<file path="src/rtl/demux_pkg.sv">
// Shared types and constants for the stream demultiplexer.
package demux_pkg;

  typedef enum logic [1:0] {
    ST_IDLE = 2'd0,
    ST_BUSY = 2'd1,
    ST_DROP = 2'd2
  } state_e;

  localparam int unsigned DROP_CNT_W = 16;

endpackage

</file>
<file path="src/rtl/demux_out_reg.sv">
// Single output register stage: holds one beat plus its channel and
// exposes per-channel valid with a pass-through ready toward the input.
module demux_out_reg #(
  parameter int unsigned WIDTH = 8,
  parameter int unsigned NCH   = 4,
  parameter int unsigned SELW  = 2
) (
  input  logic             clk,
  input  logic             rst_n,
  input  logic             load,
  input  logic [WIDTH-1:0] ld_data,
  input  logic             ld_last,
  input  logic [SELW-1:0]  ld_ch,
  input  logic [NCH-1:0]   out_ready,
  output logic             in_ready_c,
  output logic [NCH-1:0]   out_valid,
  output logic [WIDTH-1:0] out_data,
  output logic             out_last
);

  localparam int unsigned NPAD = 1 << SELW;

  logic             vld_q, vld_d;
  logic [WIDTH-1:0] data_q, data_d;
  logic             last_q, last_d;
  logic [SELW-1:0]  ch_q, ch_d;
  logic [NPAD-1:0]  rdy_pad;
  logic             take;

  // Pad ready so any ch_q value indexes in range.
  assign rdy_pad    = NPAD'(out_ready);
  assign take       = vld_q & rdy_pad[ch_q];
  assign in_ready_c = ~vld_q | rdy_pad[ch_q];

  always_comb begin
    vld_d  = vld_q;
    data_d = data_q;
    last_d = last_q;
    ch_d   = ch_q;
    if (take) vld_d = 1'b0;
    if (load) begin
      vld_d  = 1'b1;
      data_d = ld_data;
      last_d = ld_last;
      ch_d   = ld_ch;
    end
  end

  always_ff @(posedge clk or negedge rst_n) begin
    if (!rst_n) begin
      vld_q  <= 1'b0;
      data_q <= '0;
      last_q <= 1'b0;
      ch_q   <= '0;
    end else begin
      vld_q  <= vld_d;
      data_q <= data_d;
      last_q <= last_d;
      ch_q   <= ch_d;
    end
  end

  always_comb begin
    out_valid = '0;
    for (int unsigned i = 0; i < NCH; i++) begin
      out_valid[i] = vld_q && (ch_q == SELW'(i));
    end
  end

  assign out_data = data_q;
  assign out_last = last_q;

endmodule

</file>
<file path="src/rtl/stream_demux.sv">
// Valid/ready stream demultiplexer: per-beat or per-packet routing to
// NCH channels, dropping and counting beats with an out-of-range route.
module stream_demux
  import demux_pkg::*;
#(
  parameter int unsigned WIDTH  = 8,
  parameter int unsigned NCH    = 4,
  parameter int unsigned PACKET = 0,
  localparam int unsigned SELW  = (NCH > 2) ? $clog2(NCH) : 1
) (
  input  logic                  CLK,
  input  logic                  RST_N,
  input  logic                  IN_VALID,
  output logic                  IN_READY,
  input  logic [WIDTH-1:0]      IN_DATA,
  input  logic [SELW-1:0]       IN_SEL,
  input  logic                  IN_LAST,
  output logic [NCH-1:0]        OUT_VALID,
  input  logic [NCH-1:0]        OUT_READY,
  output logic [WIDTH-1:0]      OUT_DATA,
  output logic                  OUT_LAST,
  output logic [DROP_CNT_W-1:0] DROP_CNT
);

  localparam logic [SELW:0]           NCH_LIM = (SELW + 1)'(NCH);
  localparam logic [DROP_CNT_W-1:0]   CNT_MAX = '1;

  state_e                state_q, state_d;
  logic [SELW-1:0]       route_q, route_d;
  logic [DROP_CNT_W-1:0] cnt_q, cnt_d;

  logic [SELW-1:0] route_c;
  logic            route_ok_c;
  logic            accept_c;
  logic            load_c;
  logic            drop_c;
  logic            in_ready_c;

  always_ff @(posedge CLK or negedge RST_N) begin
    if (!RST_N) begin
      state_q <= ST_IDLE;
      route_q <= '0;
      cnt_q   <= '0;
    end else begin
      state_q <= state_d;
      route_q <= route_d;
      cnt_q   <= cnt_d;
    end
  end

  // Route latches on the first beat of a packet; LAST returns to IDLE.
  always_comb begin
    state_d = state_q;
    route_d = route_q;
    cnt_d   = cnt_q;
    if (drop_c && (cnt_q != CNT_MAX)) cnt_d = cnt_q + DROP_CNT_W'(1);
    if ((PACKET != 0) && accept_c) begin
      unique case (state_q)
        ST_IDLE: begin
          route_d = IN_SEL;
          if (!IN_LAST) state_d = route_ok_c ? ST_BUSY : ST_DROP;
        end
        ST_BUSY, ST_DROP: begin
          if (IN_LAST) state_d = ST_IDLE;
        end
        default: state_d = ST_IDLE;
      endcase
    end
  end

  always_comb begin
    route_c    = (state_q == ST_IDLE) ? IN_SEL : route_q;
    route_ok_c = {1'b0, route_c} < NCH_LIM;
    accept_c   = IN_VALID & in_ready_c;
    load_c     = accept_c & route_ok_c;
    drop_c     = accept_c & ~route_ok_c;
  end

  demux_out_reg #(
    .WIDTH (WIDTH),
    .NCH   (NCH),
    .SELW  (SELW)
  ) u_out_reg (
    .clk        (CLK),
    .rst_n      (RST_N),
    .load       (load_c),
    .ld_data    (IN_DATA),
    .ld_last    (IN_LAST),
    .ld_ch      (route_c),
    .out_ready  (OUT_READY),
    .in_ready_c (in_ready_c),
    .out_valid  (OUT_VALID),
    .out_data   (OUT_DATA),
    .out_last   (OUT_LAST)
  );

  assign IN_READY = in_ready_c;
  assign DROP_CNT = cnt_q;

endmodule

</file>
<file path="config.mk">
export PLATFORM = ihp-sg13g2
export DESIGN_NAME = stream_demux
export DESIGN_NICKNAME = d
export VERILOG_FILES = /design/src/rtl/demux_pkg.sv /design/src/rtl/demux_out_reg.sv /design/src/rtl/stream_demux.sv
export SDC_FILE = /design/constraint.sdc
export NUM_CORES = 1
export LEC_CHECK = 0
export ABC_AREA = 1
export BUFFER_PORTS_ARGS = -buffer_cell sg13g2_buf_2
export CAP_MARGIN = 25
export CORE_MARGIN = 20
export CORE_UTILIZATION = 25
export DETAILED_ROUTE_END_ITERATION = 12
export GPL_ROUTABILITY_DRIVEN = 0
export HOLD_SLACK_MARGIN = 0.12
export SYNTH_ARGS = -nofsm -noshare
export SYNTH_HDL_FRONTEND = slang
export SYNTH_SLANG_ARGS = --single-unit
</file>
<file path="constraint.sdc">
create_clock -name CLK -period 2.67 [get_ports CLK]
set_clock_uncertainty 0.05 [all_clocks]
set_input_delay 0.4005 -clock CLK [delete_from_list [all_inputs] [get_ports CLK]]
set_output_delay 0.4005 -clock CLK [all_outputs]
set_load 0.05 [all_outputs]
</file>
# --- After elaboration in Yosys (flattened, before gate mapping) ---
# Cells that the tools add are included.
op_classes:
  n_lt_le_gt_ge: 1
  eq_ne: 3
  mux: 4
  n_bitwise: 4
  n_reduce_logical: 6
op_table:
  columns: ["op", "n"]
  rows:
  - ["== test 2 bit, second input constant", 2]
  - ["logical AND 1 bit", 4]
  - ["less-than comparator 2 x 3 -> 1 bit, second input constant", 1]
  - ["two-way mux 1 bit", 3]
  - ["AND 1 bit", 2]
  - ["binary-select mux 1 bit (select 2 bit)", 1]
  - ["== test 2 x 1 -> 1 bit, second input constant", 1]
  - ["logical NOT 2 bit", 1]
  - ["nonzero test 2 bit", 1]
  - ["NOT 1 bit", 1]
  - ["bitwise OR 1 bit", 1]
totals:
  register_bits: 12
  in_bits: 18
  out_inout_bits: 30

# --- Depth between registers and ports, before layout ---
# Gate-level depths: netlist of the first run.
depth:
  word_depth: 5
  mapped_depth: 9
  depth_no_buf: 8

# --- By module ---
# From an unflattened synthesis of the first run, not the netlist that was laid out.
unflattened:
  hier_cells: 63
  area_unflattened_um2: 1114.0
modules_own_cells:
  columns: ["mod", "instances", "cells_each", "area_each_um2"]
  rows:
  - ["demux_out_reg", 1, 44, 972.5]
  - ["stream_demux", 1, 19, 141.5]

# --- Worst setup path before layout of the first run ---
# OpenSTA, ideal clock, no wires.
synth_path:
  kind: "reg-to-output"
  startpoint: "register u_out_reg.ch_q[0]"
  endpoint: "output OUT_VALID[3]"
  t_arrival_ps: 801
  setup_slack_ps: 1419
  path_stages_with_launch: 3
  n_path_buf: 0
  path_cell_list: "dfrbpq_1 > inv_1 > nor3_1"
synth_between:
  elab_chain_len: 2
synth_rtl:
  columns: ["element", "line_no", "source"]
  rows:
  - ["start, declared", "demux_out_reg.sv:26", "logic [SELW-1:0] ch_q, ch_d;"]
  - ["start signal, assigned", "demux_out_reg.sv:59", "ch_q <= ch_d;"]
  - ["== test 2 bit", "demux_out_reg.sv:66", "out_valid[i] = vld_q && (ch_q == SELW'(i));"]
  - ["logical AND 1 bit", "demux_out_reg.sv:66", null]
  - ["end, declared", "stream_demux.sv:18", "output logic [NCH-1:0] OUT_VALID,"]
# Every way passes these cells.

# --- Worst setup path in the final report of the first run ---
layout_path:
  startpoint: "register u_out_reg.ch_q[1]"
  endpoint: "output IN_READY"
layout_between:
  elab_chain_len: 3
layout_rtl:
  columns: ["element", "line_no", "source"]
  rows:
  - ["binary-select mux 1 bit (select 2 bit)", "demux_out_reg.sv:33", "assign in_ready_c = ~vld_q | rdy_pad[ch_q];"]
  - ["two-way mux 1 bit (implied by the code)", "demux_out_reg.sv:33", null]
  - ["bitwise OR 1 bit", "demux_out_reg.sv:33", null]
  - ["end, declared", "stream_demux.sv:14", "output logic IN_READY,"]
# Every way passes these cells. The select of a mux whose other input is x is not followed.

==> impl_results.md, run 1 <==
* Hold/Removal Path Class: reg2reg
* Util after Layout at 34.2%
* RR Startpoint: u_out_reg.ch_q[1]
* Final Cell Area at 1540 um^2
* DIE WIDTH at 111 um
* Root buffer cell: buf_4
* Final Setup Violations at 0
* RSZ-0062 raised after global routing: false
* Fin. max-slew vios at 0
* Core box area at 4500 um^2
* Peak supply drop at 4860 uV
* Internal at 0.524 mW
* Register share of total power at 44.4%
* Final WL at 2930 um
* Final antenna-violating net count at 0
* Full die area at 12200 um^2
* Layout net count at 137
* Bufs on Longest Clock Path at 2
* Final std cells w/o fill at 117
* Mean Syn Cell Area at 15.0 um^2
* IO buf count at 31
* Initial antenna violation count at 0
* Setup crit end: IN_READY
* Setup repair bufs after CTS at 0
* Final min period at 1380 ps
* Status: finished, final reports clean
* Max_slew headroom at 91.2%
* TNS Setup at 0 ps
* Critical path startpoint: u_out_reg.ch_q[1]
* Drc violations at 0
* CP delay by family, top: flip-flops
* Routed len/inst at 25.0 um
* 1st-iter DRT viols at 45
* Worst-Skew Late Latency at 170 ps
* Reg2reg setup slack at 1470 ps
* Worst Max-Slew Pin Slew at 221 ps
* Detail Placement HPWL at 2550 um
* Crit-path cells: inv_4, nand3_1, nand2_2, nor2b_2, nand2_2, buf_2
* First-pass GRT wire length at 4280 um
* Total GRT Usage at 3.39%
* Worst setup SP type: register
* WP data required at 2220 ps
* Sw frac at 42.5%
* Largest net degree at the start of global routing at 9
* Multi-input combinational cell area at 457 um^2
* Cell variety after synth at 15
* Die Y at 111 um
* Share of layout cells above drive strength 1 at 48.7%
* Resized Gates After CTS at 0
* CTS clk-pin slew, worst paths at 40 ps
* Register-to-Register Path Depth at 9
* Crit share post-route at 51.5%
* Vias in the first global route at 644
* Yosys Warn Count at 1
* Flip-flop and latch count after synthesis at 12
* Inst Count DP at 114
* Buf+Inv Stages, Crit Path at 2
* Seq/Total Area, Yosys at 47.3%
* Pleak at 192 nW
* Critical path depth at 6
* IO Pins at 48
* Netlist Area Pre-Place at 1240 um^2
* CTS tree: done
* Max-fanout violation count at 0
* Clock buffer count from CTS at 3
* Max incr delay on CP at 260 ps
* H-tree levels at 1
* CP max-delay cell: dfrbpq_1
* Gate Count Post-Synth at 83
* P_sw at 0.388 mW
* CP Capture Type: output pin
* Sink Count at 12
* Via count at 536
* Clk pwr share at 8.3%
* Critical path arrival at 920 ps
* Post-CTS Hold Buffers at 0
* Grt ovf at 0
* Mean number of vias per cell at 4.58
* Tap Count at 0
* FF-to-FF End: u_out_reg.ch_q[1]
* Placed cell area at 1500 um^2
* Final hold violation count at 0
* Max Freq at 727 MHz
* Inserted Diodes at 0
* Sequential Area at 588 um^2
* Area Overhead vs Synth at 24.1%
* Filler instances at 308
* Crit Path Class: reg2out
* Crit path max fanout at 7
* Drt first pass iters at 3
* Pwr per Cell Area at 592 nW/um^2
* CP dominant cell by count: nand2_2
* Share of total power in combinational logic at 47.3%
* Max-cap violation count at 0
* Number of cell rows at 17
* Initial Utilization at 27.6%
[state kept, by name, summed over array words and instances (netlist names)]
register            count
u_out_reg.out_last      1
u_out_reg.out_data      8
u_out_reg.vld_q         1
u_out_reg.ch_q          2
[area by class of cell]
type	instances	area share, %
Clock buffer	3	2.82
Inverter	4	1.76
Multi-Input combinational cell	47	29.6
Sequential cell	12	38.1
Tie cell	16	7.53
Timing Repair Buffer	35	20.1
[stage by stage]
| step | hold WS, ps | worst slack, ps | power, mW |
|---|---|---|---|
| 3_3_place_gp | 227 | 1310 | 0.840 |
| 6_report | 239 | 1290 | 0.912 |
| 5_1_grt | 256 | 1210 | 0.962 |
| 4_1_cts | 242 | 1280 | 0.926 |
| 2_1_floorplan | 279 | 1420 | 0.744 |
| 3_5_place_dp | 229 | 1300 | 0.849 |
[worst register-to-register path: stages (launching register included)]
cell and delay, ps:
dfrbpq_1 260, inv_4 50, nand3_1 50, nand2_2 50, nor2b_2 50, nand2_2 110
nand2_2 90, buf_1 220, nand2_1 90, nand2_1 50
[kinds of logic (layout without fill, tap and decap cells)]
logic type	after synthesis	count (layout)	share of synthesized area (%)
compound gates	1	1	0.730
buf+inv	23	42	15.3
flops	12	12	47.3
simple gates	46	46	36.1
other cells	1	16	0.584
[synth_stat cells]
cell	n	share of area [%]
a21oi_1	1	0.73
buf_1	16	9.3
buf_2	1	0.73
buf_4	1	1.2
buf_8	1	1.9
dfrbpq_1	12	47
inv_1	3	1.3
inv_4	1	0.88
nand2_1	5	2.9
nand2_2	21	18
nand3_1	13	9.5
nor2_1	1	0.58
nor2b_2	1	1.0
nor3_1	5	3.6
tielo	1	0.58
[worst min-delay path by stage]
| stage | endpoint | depth (start not counted) | from |
|---|---|---|---|
| after floorplan | u_out_reg.ch_q[0] | 2 | u_out_reg.ch_q[0] |
| after CTS | u_out_reg.out_last | 2 | u_out_reg.out_last |
| after global placement | u_out_reg.out_data[1] | 2 | u_out_reg.out_data[1] |
| after global routing | u_out_reg.out_last | 2 | u_out_reg.out_last |
| final | u_out_reg.out_data[2] | 2 | u_out_reg.out_data[2] |
| after detailed placement | u_out_reg.out_last | 2 | u_out_reg.out_last |
[cells in the final DEF (no fill, tap or decap)]
cell type and instances:
tielo 16, buf_1 4, dfrbpq_1 12, buf_2 31
nor3_1 5, nor2_1 1, buf_4 3, a21oi_1 1
nand2_1 5, inv_1 3, nand2_2 21, nor2b_2 1
inv_4 1, nand3_1 13
[power by group through the flow]
stage / sequential [mW] / combinational, mW / clock (mW)
6_report: 0.405 / 0.432 / 0.0758
5_1_grt: 0.413 / 0.464 / 0.0847
4_1_cts: 0.407 / 0.440 / 0.0790
3_5_place_dp: 0.410 / 0.439 / 0
3_3_place_gp: 0.408 / 0.431 / 0
2_1_floorplan: 0.508 / 0.236 / 0
[routing by layer]
layer	global-route usage, %	wire length (um)
Metal5	0	0
Metal4	0	3
Metal2	7.16	1370
Metal3	6.44	1560
(Power assumes the default switching activity.)
==> run 2, diff against run 1 <==
==> constraint.sdc (replaced) <==
create_clock -name CLK -period 1.2 [get_ports CLK]
set_clock_uncertainty 0.05 [all_clocks]
set_input_delay 0.18 -clock CLK [delete_from_list [all_inputs] [get_ports CLK]]
set_output_delay 0.18 -clock CLK [all_outputs]
set_load 0.05 [all_outputs]
==> run 2 against run 1 <==
First-iteration DRC count is 33% lower; combinational power grew 130%; via count rose by 2.6%; design area grew 1.1%; register-to-register slack worse by 1300 ps; critical path type unchanged.
==> impl_results.md, run 2 (same netlist as run 1, synthesis figures left out) <==
* Status: finished, final reports clean
* First-pass GRT wire length at 4330 um (+1.2%)
* Clock buffer count from CTS at 3 (unchanged)
* Util after Layout at 34.6% (+0.36 points)
* Area Overhead vs Synth at 25.4%
* Reg2reg setup slack at 130 ps (-1340 ps)
* Crit path max fanout at 8 (+1)
* CTS clk-pin slew, worst paths at 40 ps (about the same)
* Total GRT Usage at 3.39% (unchanged)
* Max FFs per register at 8 (unchanged)
* CP Capture Type: output pin
* Max Freq at 895 MHz
* Largest net degree at the start of global routing at 9 (unchanged)
* Worst Max-Slew Pin Slew at 214 ps (-7.67 ps)
* Critical path startpoint: u_out_reg.ch_q[1]
* IO buf count at 31 (unchanged)
* Grt ovf at 0 (unchanged)
* Vias in the first global route at 644 (unchanged)
* H-tree levels at 1 (unchanged)
* Drc violations at 0 (unchanged)
* Multi-input combinational cell area at 457 um^2 (unchanged)
* Hold Path End: u_out_reg.out_data[4]
* Crit share post-route at 93.1%
* Filler instances at 312 (+1.3%)
* Sink Count at 12 (unchanged)
* Pleak at 190 nW (-1.0%)
* Max-cap violation count at 0 (unchanged)
* Max-fanout violation count at 0 (unchanged)
* Pre-CTS setup slack at 147 ps (-1150 ps)
* Inserted Diodes at 0 (unchanged)
* Final min period at 1120 ps
* Full die area at 12200 um^2 (unchanged)
* DIE WIDTH at 111 um (unchanged)
* Worst setup SP type: register
* Core box area at 4500 um^2 (unchanged)
* Commonest non-fill, non-tap cells in the layout: 31 x buf_2, 21 x nand2_2, 16 x tielo
* Worst hold stages at 3 (+1)
* Root buffer cell: buf_4
* Final antenna-violating net count at 0 (unchanged)
* Post-CTS Hold Buffers at 0 (unchanged)
* Via count at 550 (+2.6%)
* Tap Count at 0 (unchanged)
* Die Y at 111 um (unchanged)
* Detail Placement HPWL at 2570 um (+0.77%)
* Layout net count at 138 (+0.73%)
* Drt first pass iters at 3 (unchanged)
* Final WL at 2940 um (+0.38%)
* Worst-Skew Late Latency at 170 ps (about the same)
* Resized Gates After CTS at 0 (unchanged)
* Initial Utilization at 27.6% (unchanged)
* Peak supply drop at 20800 uV (+330%)
* Final hold violation count at 0 (unchanged)
* Bufs on Longest Clock Path at 2 (unchanged)
* CTS tree: done
* Setup repair bufs after CTS at 0 (unchanged)
* Hold/Removal Path Class: in2reg
* Max_slew headroom at 91.5% (+0.31 points)
* RSZ-0062 raised after global routing: false
* HP Start: IN_DATA[4]
* WP data required at 970 ps (-1250 ps)
* 1st-iter DRT viols at 30 (-33%)
* Initial antenna violation count at 0 (unchanged)
* IO Pins at 48 (unchanged)
* TNS Setup at 0 ps (unchanged)
* Pwr per Cell Area at 1320 nW/um^2 (+120%)
* Number of cell rows at 17 (unchanged)
* Crit Path Class: reg2out
* Mean number of vias per cell at 4.66 (+1.7%)
* Critical path arrival at 890 ps (-30 ps)
* FF-to-FF End: u_out_reg.out_data[1]
* Final worst slack at 82.4 ps (-1210 ps)
* Sequential Area at 590 um^2 (+0.31%)
* Register-to-Register Path Depth at 9 (unchanged)
* Share of layout cells above drive strength 1 at 50.0% (+1.3 points)
* Routed len/inst at 24.9 um (-0.47%)
* Fin. max-slew vios at 0 (unchanged)
* Commonest non-fill, non-tap cell in the layout: buf_2
* WHS at 134 ps (-105 ps)
* Final Setup Violations at 0 (unchanged)
* RR Startpoint: u_out_reg.ch_q[1]
## run 2: how the worst max path moves through the flow
stage | depth (start not counted) | endpoint
finish | 6 | IN_READY
global route | 6 | IN_READY
CTS | 6 | IN_READY
detailed placement | 9 | u_out_reg.out_data[7]
global placement | 9 | u_out_reg.out_data[3]
floorplan | 2 | OUT_VALID[3]
## run 2: layout make-up
class | instances | area share [%]
Sequential cell | 12 | 37.8
Multi-Input combinational cell | 47 | 29.3
Timing Repair Buffer | 36 | 20.8
Tie cell | 16 | 7.45
Clock buffer | 3 | 2.79
Inverter | 4 | 1.75
## run 2: metrics by stage
stage	total power [mW]	cells	area, um^2
floorplan	1.66	98	1350
detailed placement	1.90	115	1510
finish	2.05	118	1560
global route	2.17	118	1560
CTS	2.06	118	1550
global placement	1.88	115	1510
## run 2: metal layers
metal / routed length (um) / up-vias / part of all wire (%) / GRT usage (%)
Metal1: - / 311 / - / -
Metal2: 1350 / 233 / 46 / 6.54
Metal3: 1590 / 6 / 54 / 6.91
Metal4: 6 / 0 / 0.20 / 0
Metal5: 0 / - / 0 / 0
## run 2: critical path, stage by stage, from the launching register on
cell      delay, ps
dfrbpq_1        260
inv_4            50
nand3_1          50
nand2_2          50
nor2b_2          60
nand2_2         110
buf_4           140
## run 2: power by group
group / total, mW / internal (mW) / switching (mW)
combinational: 0.976 / 0.284 / 0.692
clock: 0.168 / 0.0918 / 0.0759
sequential: 0.911 / 0.808 / 0.102
==> run 3, diff against run 2 <==
--- a/config.mk
+++ b/config.mk
@@ -5,11 +5,11 @@
 export SDC_FILE = /design/constraint.sdc
 export NUM_CORES = 1
 export LEC_CHECK = 0
-export ABC_AREA = 1
 export BUFFER_PORTS_ARGS = -buffer_cell sg13g2_buf_2
 export CAP_MARGIN = 25
 export CORE_MARGIN = 20
 export CORE_UTILIZATION = 25
+export CTS_BUF_LIST = sg13g2_buf_4
 export DETAILED_ROUTE_END_ITERATION = 12
 export GPL_ROUTABILITY_DRIVEN = 0
 export HOLD_SLACK_MARGIN = 0.12
==> run 3 against run 2 <==
Setup slack better by 3.3 ps; global-route usage decreased by 0.19 points; combinational power decreased by 10%; cell count down 20%; highest routed layer is now Metal3; total power is 7.8% lower; first-iteration DRC count down 27%; largest power group unchanged; sequential power fell by 6.4%; synthesized area fell by 12%.
==> impl_results.md, run 3 <==
* Cell variety after synth at 16 (+1)
* Filler instances at 270 (-13%)
* P_sw at 0.704 mW (-19%)
* CP max-delay cell: dfrbpq_1
* Sw frac at 37.2% (-5.2 points)
* Yosys Warn Count at 1 (unchanged)
* Share of layout cells above drive strength 1 at 41.5% (-8.5 points)
* Flip-flop and latch count after synthesis at 12 (unchanged)
* RSZ-0062 raised after global routing: true
* Final worst slack at 85.7 ps (+3.29 ps)
* Internal at 1.19 mW (+0.43%)
* Full die area at 11200 um^2 (-7.9%)
* Status: finished, final reports clean
* CP delay by family, top: simple AND/OR/NAND/NOR gates
* Final min period at 1110 ps (-3.29 ps)
* Setup repair bufs after CTS at 0 (unchanged)
* Tap Count at 0 (unchanged)
* Hold/Removal Path Class: in2reg
* Main flop type after synthesis: dfrbpq_1
* Fin. max-slew vios at 0 (unchanged)
* Clock buffer count from CTS at 3 (unchanged)
* Mean Syn Cell Area at 18.8 um^2 (+26%)
* Worst-Skew Late Latency at 170 ps (about the same)
* Grt peak-use layer: Metal2
* Crit path max fanout at 3 (-5)
* Pre-CTS setup slack at 115 ps (-31.8 ps)
* Mean number of vias per cell at 4.37 (-6.2%)
* Final Setup Violations at 0 (unchanged)
* Layout net count at 114 (-17%)
* Worst Max-Slew Pin Slew at 214 ps (+0.147 ps)
* Vias in the first global route at 466 (-28%)
* Metal4 Use GR at 0% (unchanged)
* CTS tree: done
* Bufs on Longest Clock Path at 2 (unchanged)
* Tot Pwr at 1.89 mW (-7.8%)
* CP Capture Type: output pin
* Max_slew headroom at 91.5% (about the same)
* Drt first pass iters at 4 (+1)
* H-tree levels at 1 (unchanged)
* Root buffer cell: buf_4
* Die Y at 106 um (-4.0%)
* Via count at 411 (-25%)
* Pleak at 165 nW (-13%)
* Peak supply drop at 6650 uV (-68%)
* Leading area contributor after synthesis: dfrbpq_1
* Total GRT Usage at 3.20% (-0.19 points)
* First-pass GRT wire length at 3600 um (-17%)
* DIE WIDTH at 106 um (-4.0%)
* Inserted Diodes at 0 (unchanged)
* Max-cap violation count at 0 (unchanged)
* Max incr delay on CP at 200 ps (-60 ps)
* WP data required at 970 ps (about the same)
* Crit Path Class: reg2out
* Synth top cells by count: 16 x buf_1, 12 x dfrbpq_1, 10 x mux2_1
* Gate Count Post-Synth at 58 (-30%)
* Worst setup SP type: register
* Commonest non-fill, non-tap cell in the layout: buf_2
* Largest net degree at the start of global routing at 9 (unchanged)
* Clk pwr share at 8.8% (+0.6 points)
* Share of total power in combinational logic at 46.2% (-1.3 points)
* Area Overhead vs Synth at 30.8%
* Grt ovf at 0 (unchanged)
* Most frequent cell after synthesis: buf_1
* GRT Metal2 Usage at 8.88% (+2.3 points)
* Drc violations at 0 (unchanged)
* Buf+Inv Stages, Crit Path at 1 (-1)
* Commonest non-fill, non-tap cells in the layout: 32 x buf_2, 16 x tielo, 12 x dfrbpq_1
* Routed len/inst at 27.5 um (+10%)
* Core box area at 3980 um^2 (-12%)
* Final hold violation count at 0 (unchanged)
* Sink Count at 12 (unchanged)
* Max Freq at 897 MHz (+0.30%)
* Final WL at 2590 um (-12%)
* Max FFs per register at 8 (unchanged)
* Number of cell rows at 16 (-1)
* Netlist Area Pre-Place at 1090 um^2 (-12%)
* IO buf count at 31 (unchanged)
* Register share of total power at 45.0% (+0.7 points)
* Leading cell types by total area after synthesis: dfrbpq_1 54%, mux2_1 17%, buf_1 11%
* Crit-path cells: nor2b_1, nand3_1, nor2b_2, buf_4
* Critical path arrival at 880 ps (about the same)
* 1st-iter DRT viols at 22 (-27%)
* Max-fanout violation count at 0 (unchanged)
* Seq/Total Area, Yosys at 53.9% (+6.6 points)
* Pwr per Cell Area at 1330 nW/um^2 (+0.73%)
* Initial antenna violation count at 0 (unchanged)
* Crit share post-route at 92.9% (-0.27 points)
* Initial Utilization at 27.4% (-0.18 points)
* Detail Placement HPWL at 2270 um (-12%)
* Yosys top cell area share at 53.9% (+6.6 points)
* Final antenna-violating net count at 0 (unchanged)
* GR Util Metal3 at 4.51% (-2.4 points)
* IO Pins at 48 (unchanged)
* CTS clk-pin slew, worst paths at 40 ps (about the same)
==> run 3: cell count changes after synthesis, sizes merged, moves of 2 or more <==
cell    delta
nand3     -12
o21ai      +2
mux2      +11
buf        -2
nand2b     +2
inv        -4
nor3       -5
nor2b      +2
nand2     -22
==> run 3: cells by family after synthesis <==
family                 after synthesis  synth area share [%]
DFF                                 12                  53.9
other                                1                 0.666
AOI/OAI and AO/OA                    2                  1.66
and+or+nand+nor                     15                  12.5
buffers and inverters               17                  12.8
muxes                               11                  18.5
==> run 3: what timing repair did <==
action	in CTS	in global routing
setup endpoints to repair	0	3
gates resized for setup	0	4
hold buffers	0	0
==> run 3: area by class of cell <==
cell class,instances,area [um^2],area share (%)
flip-flops and latches,12,588,41.2
multi-input cells,28,359,25.2
repair buffers,35,319,22.4
tie cells,16,116,8.14
clock buffers,3,43.5,3.05
==> run 3: worst paths after layout <==
path,from,to,slack (ps),cells after the start
worst max-delay path,u_out_reg.vld_q,IN_READY,90,4
worst min-delay path,IN_SEL[0],u_out_reg.ch_q[0],140,3
worst max register to register,u_out_reg.ch_q[1],u_out_reg.ch_q[1],110,5
worst min register to register,u_out_reg.out_data[5],u_out_reg.out_data[5],270,1
max in group asynchronous,RST_N,u_out_reg.out_data[1],640,2
min in group asynchronous,RST_N,u_out_reg.ch_q[1],170,1
==> run 3: worst min-delay path, stage by stage <==
cell	delay, ps
buf_2	60
nand2_1	40
o21ai_1	50
==> run 3: power by group through the flow <==
stage | Clock [mW] | Sequential (mW) | Combinational, mW
after floorplan | 0 | 1.10 | 0.408
after global placement | 0 | 0.858 | 0.863
after detailed placement | 0 | 0.860 | 0.864
after CTS | 0.172 | 0.857 | 0.864
after global routing | 0.188 | 0.872 | 0.923
final | 0.166 | 0.853 | 0.875
==> run 3: routing by layer <==
| layer | vias to the layer above | share of wire (%) | wire length, um |
|---|---|---|---|
| Metal5 | - | 0 | 0 |
| Metal3 | 0 | 39 | 999 |
| Metal1 | 241 | - | - |
| Metal2 | 170 | 61 | 1590 |
| Metal4 | 0 | 0 | 0 |
==> run 3: stage by stage <==
stage               cells  hold WS (ps)  instance area [um^2]  utilization, %  TNS (ps)
finish                 94           135                  1430            35.9         0
global route           94           130                  1430            35.9     -6.79
CTS                    94           131                  1410            35.5         0
detailed placement     91           259                  1370            34.4         0
global placement       91           254                  1370            34.4         0
floorplan              73           227                  1200               -         0
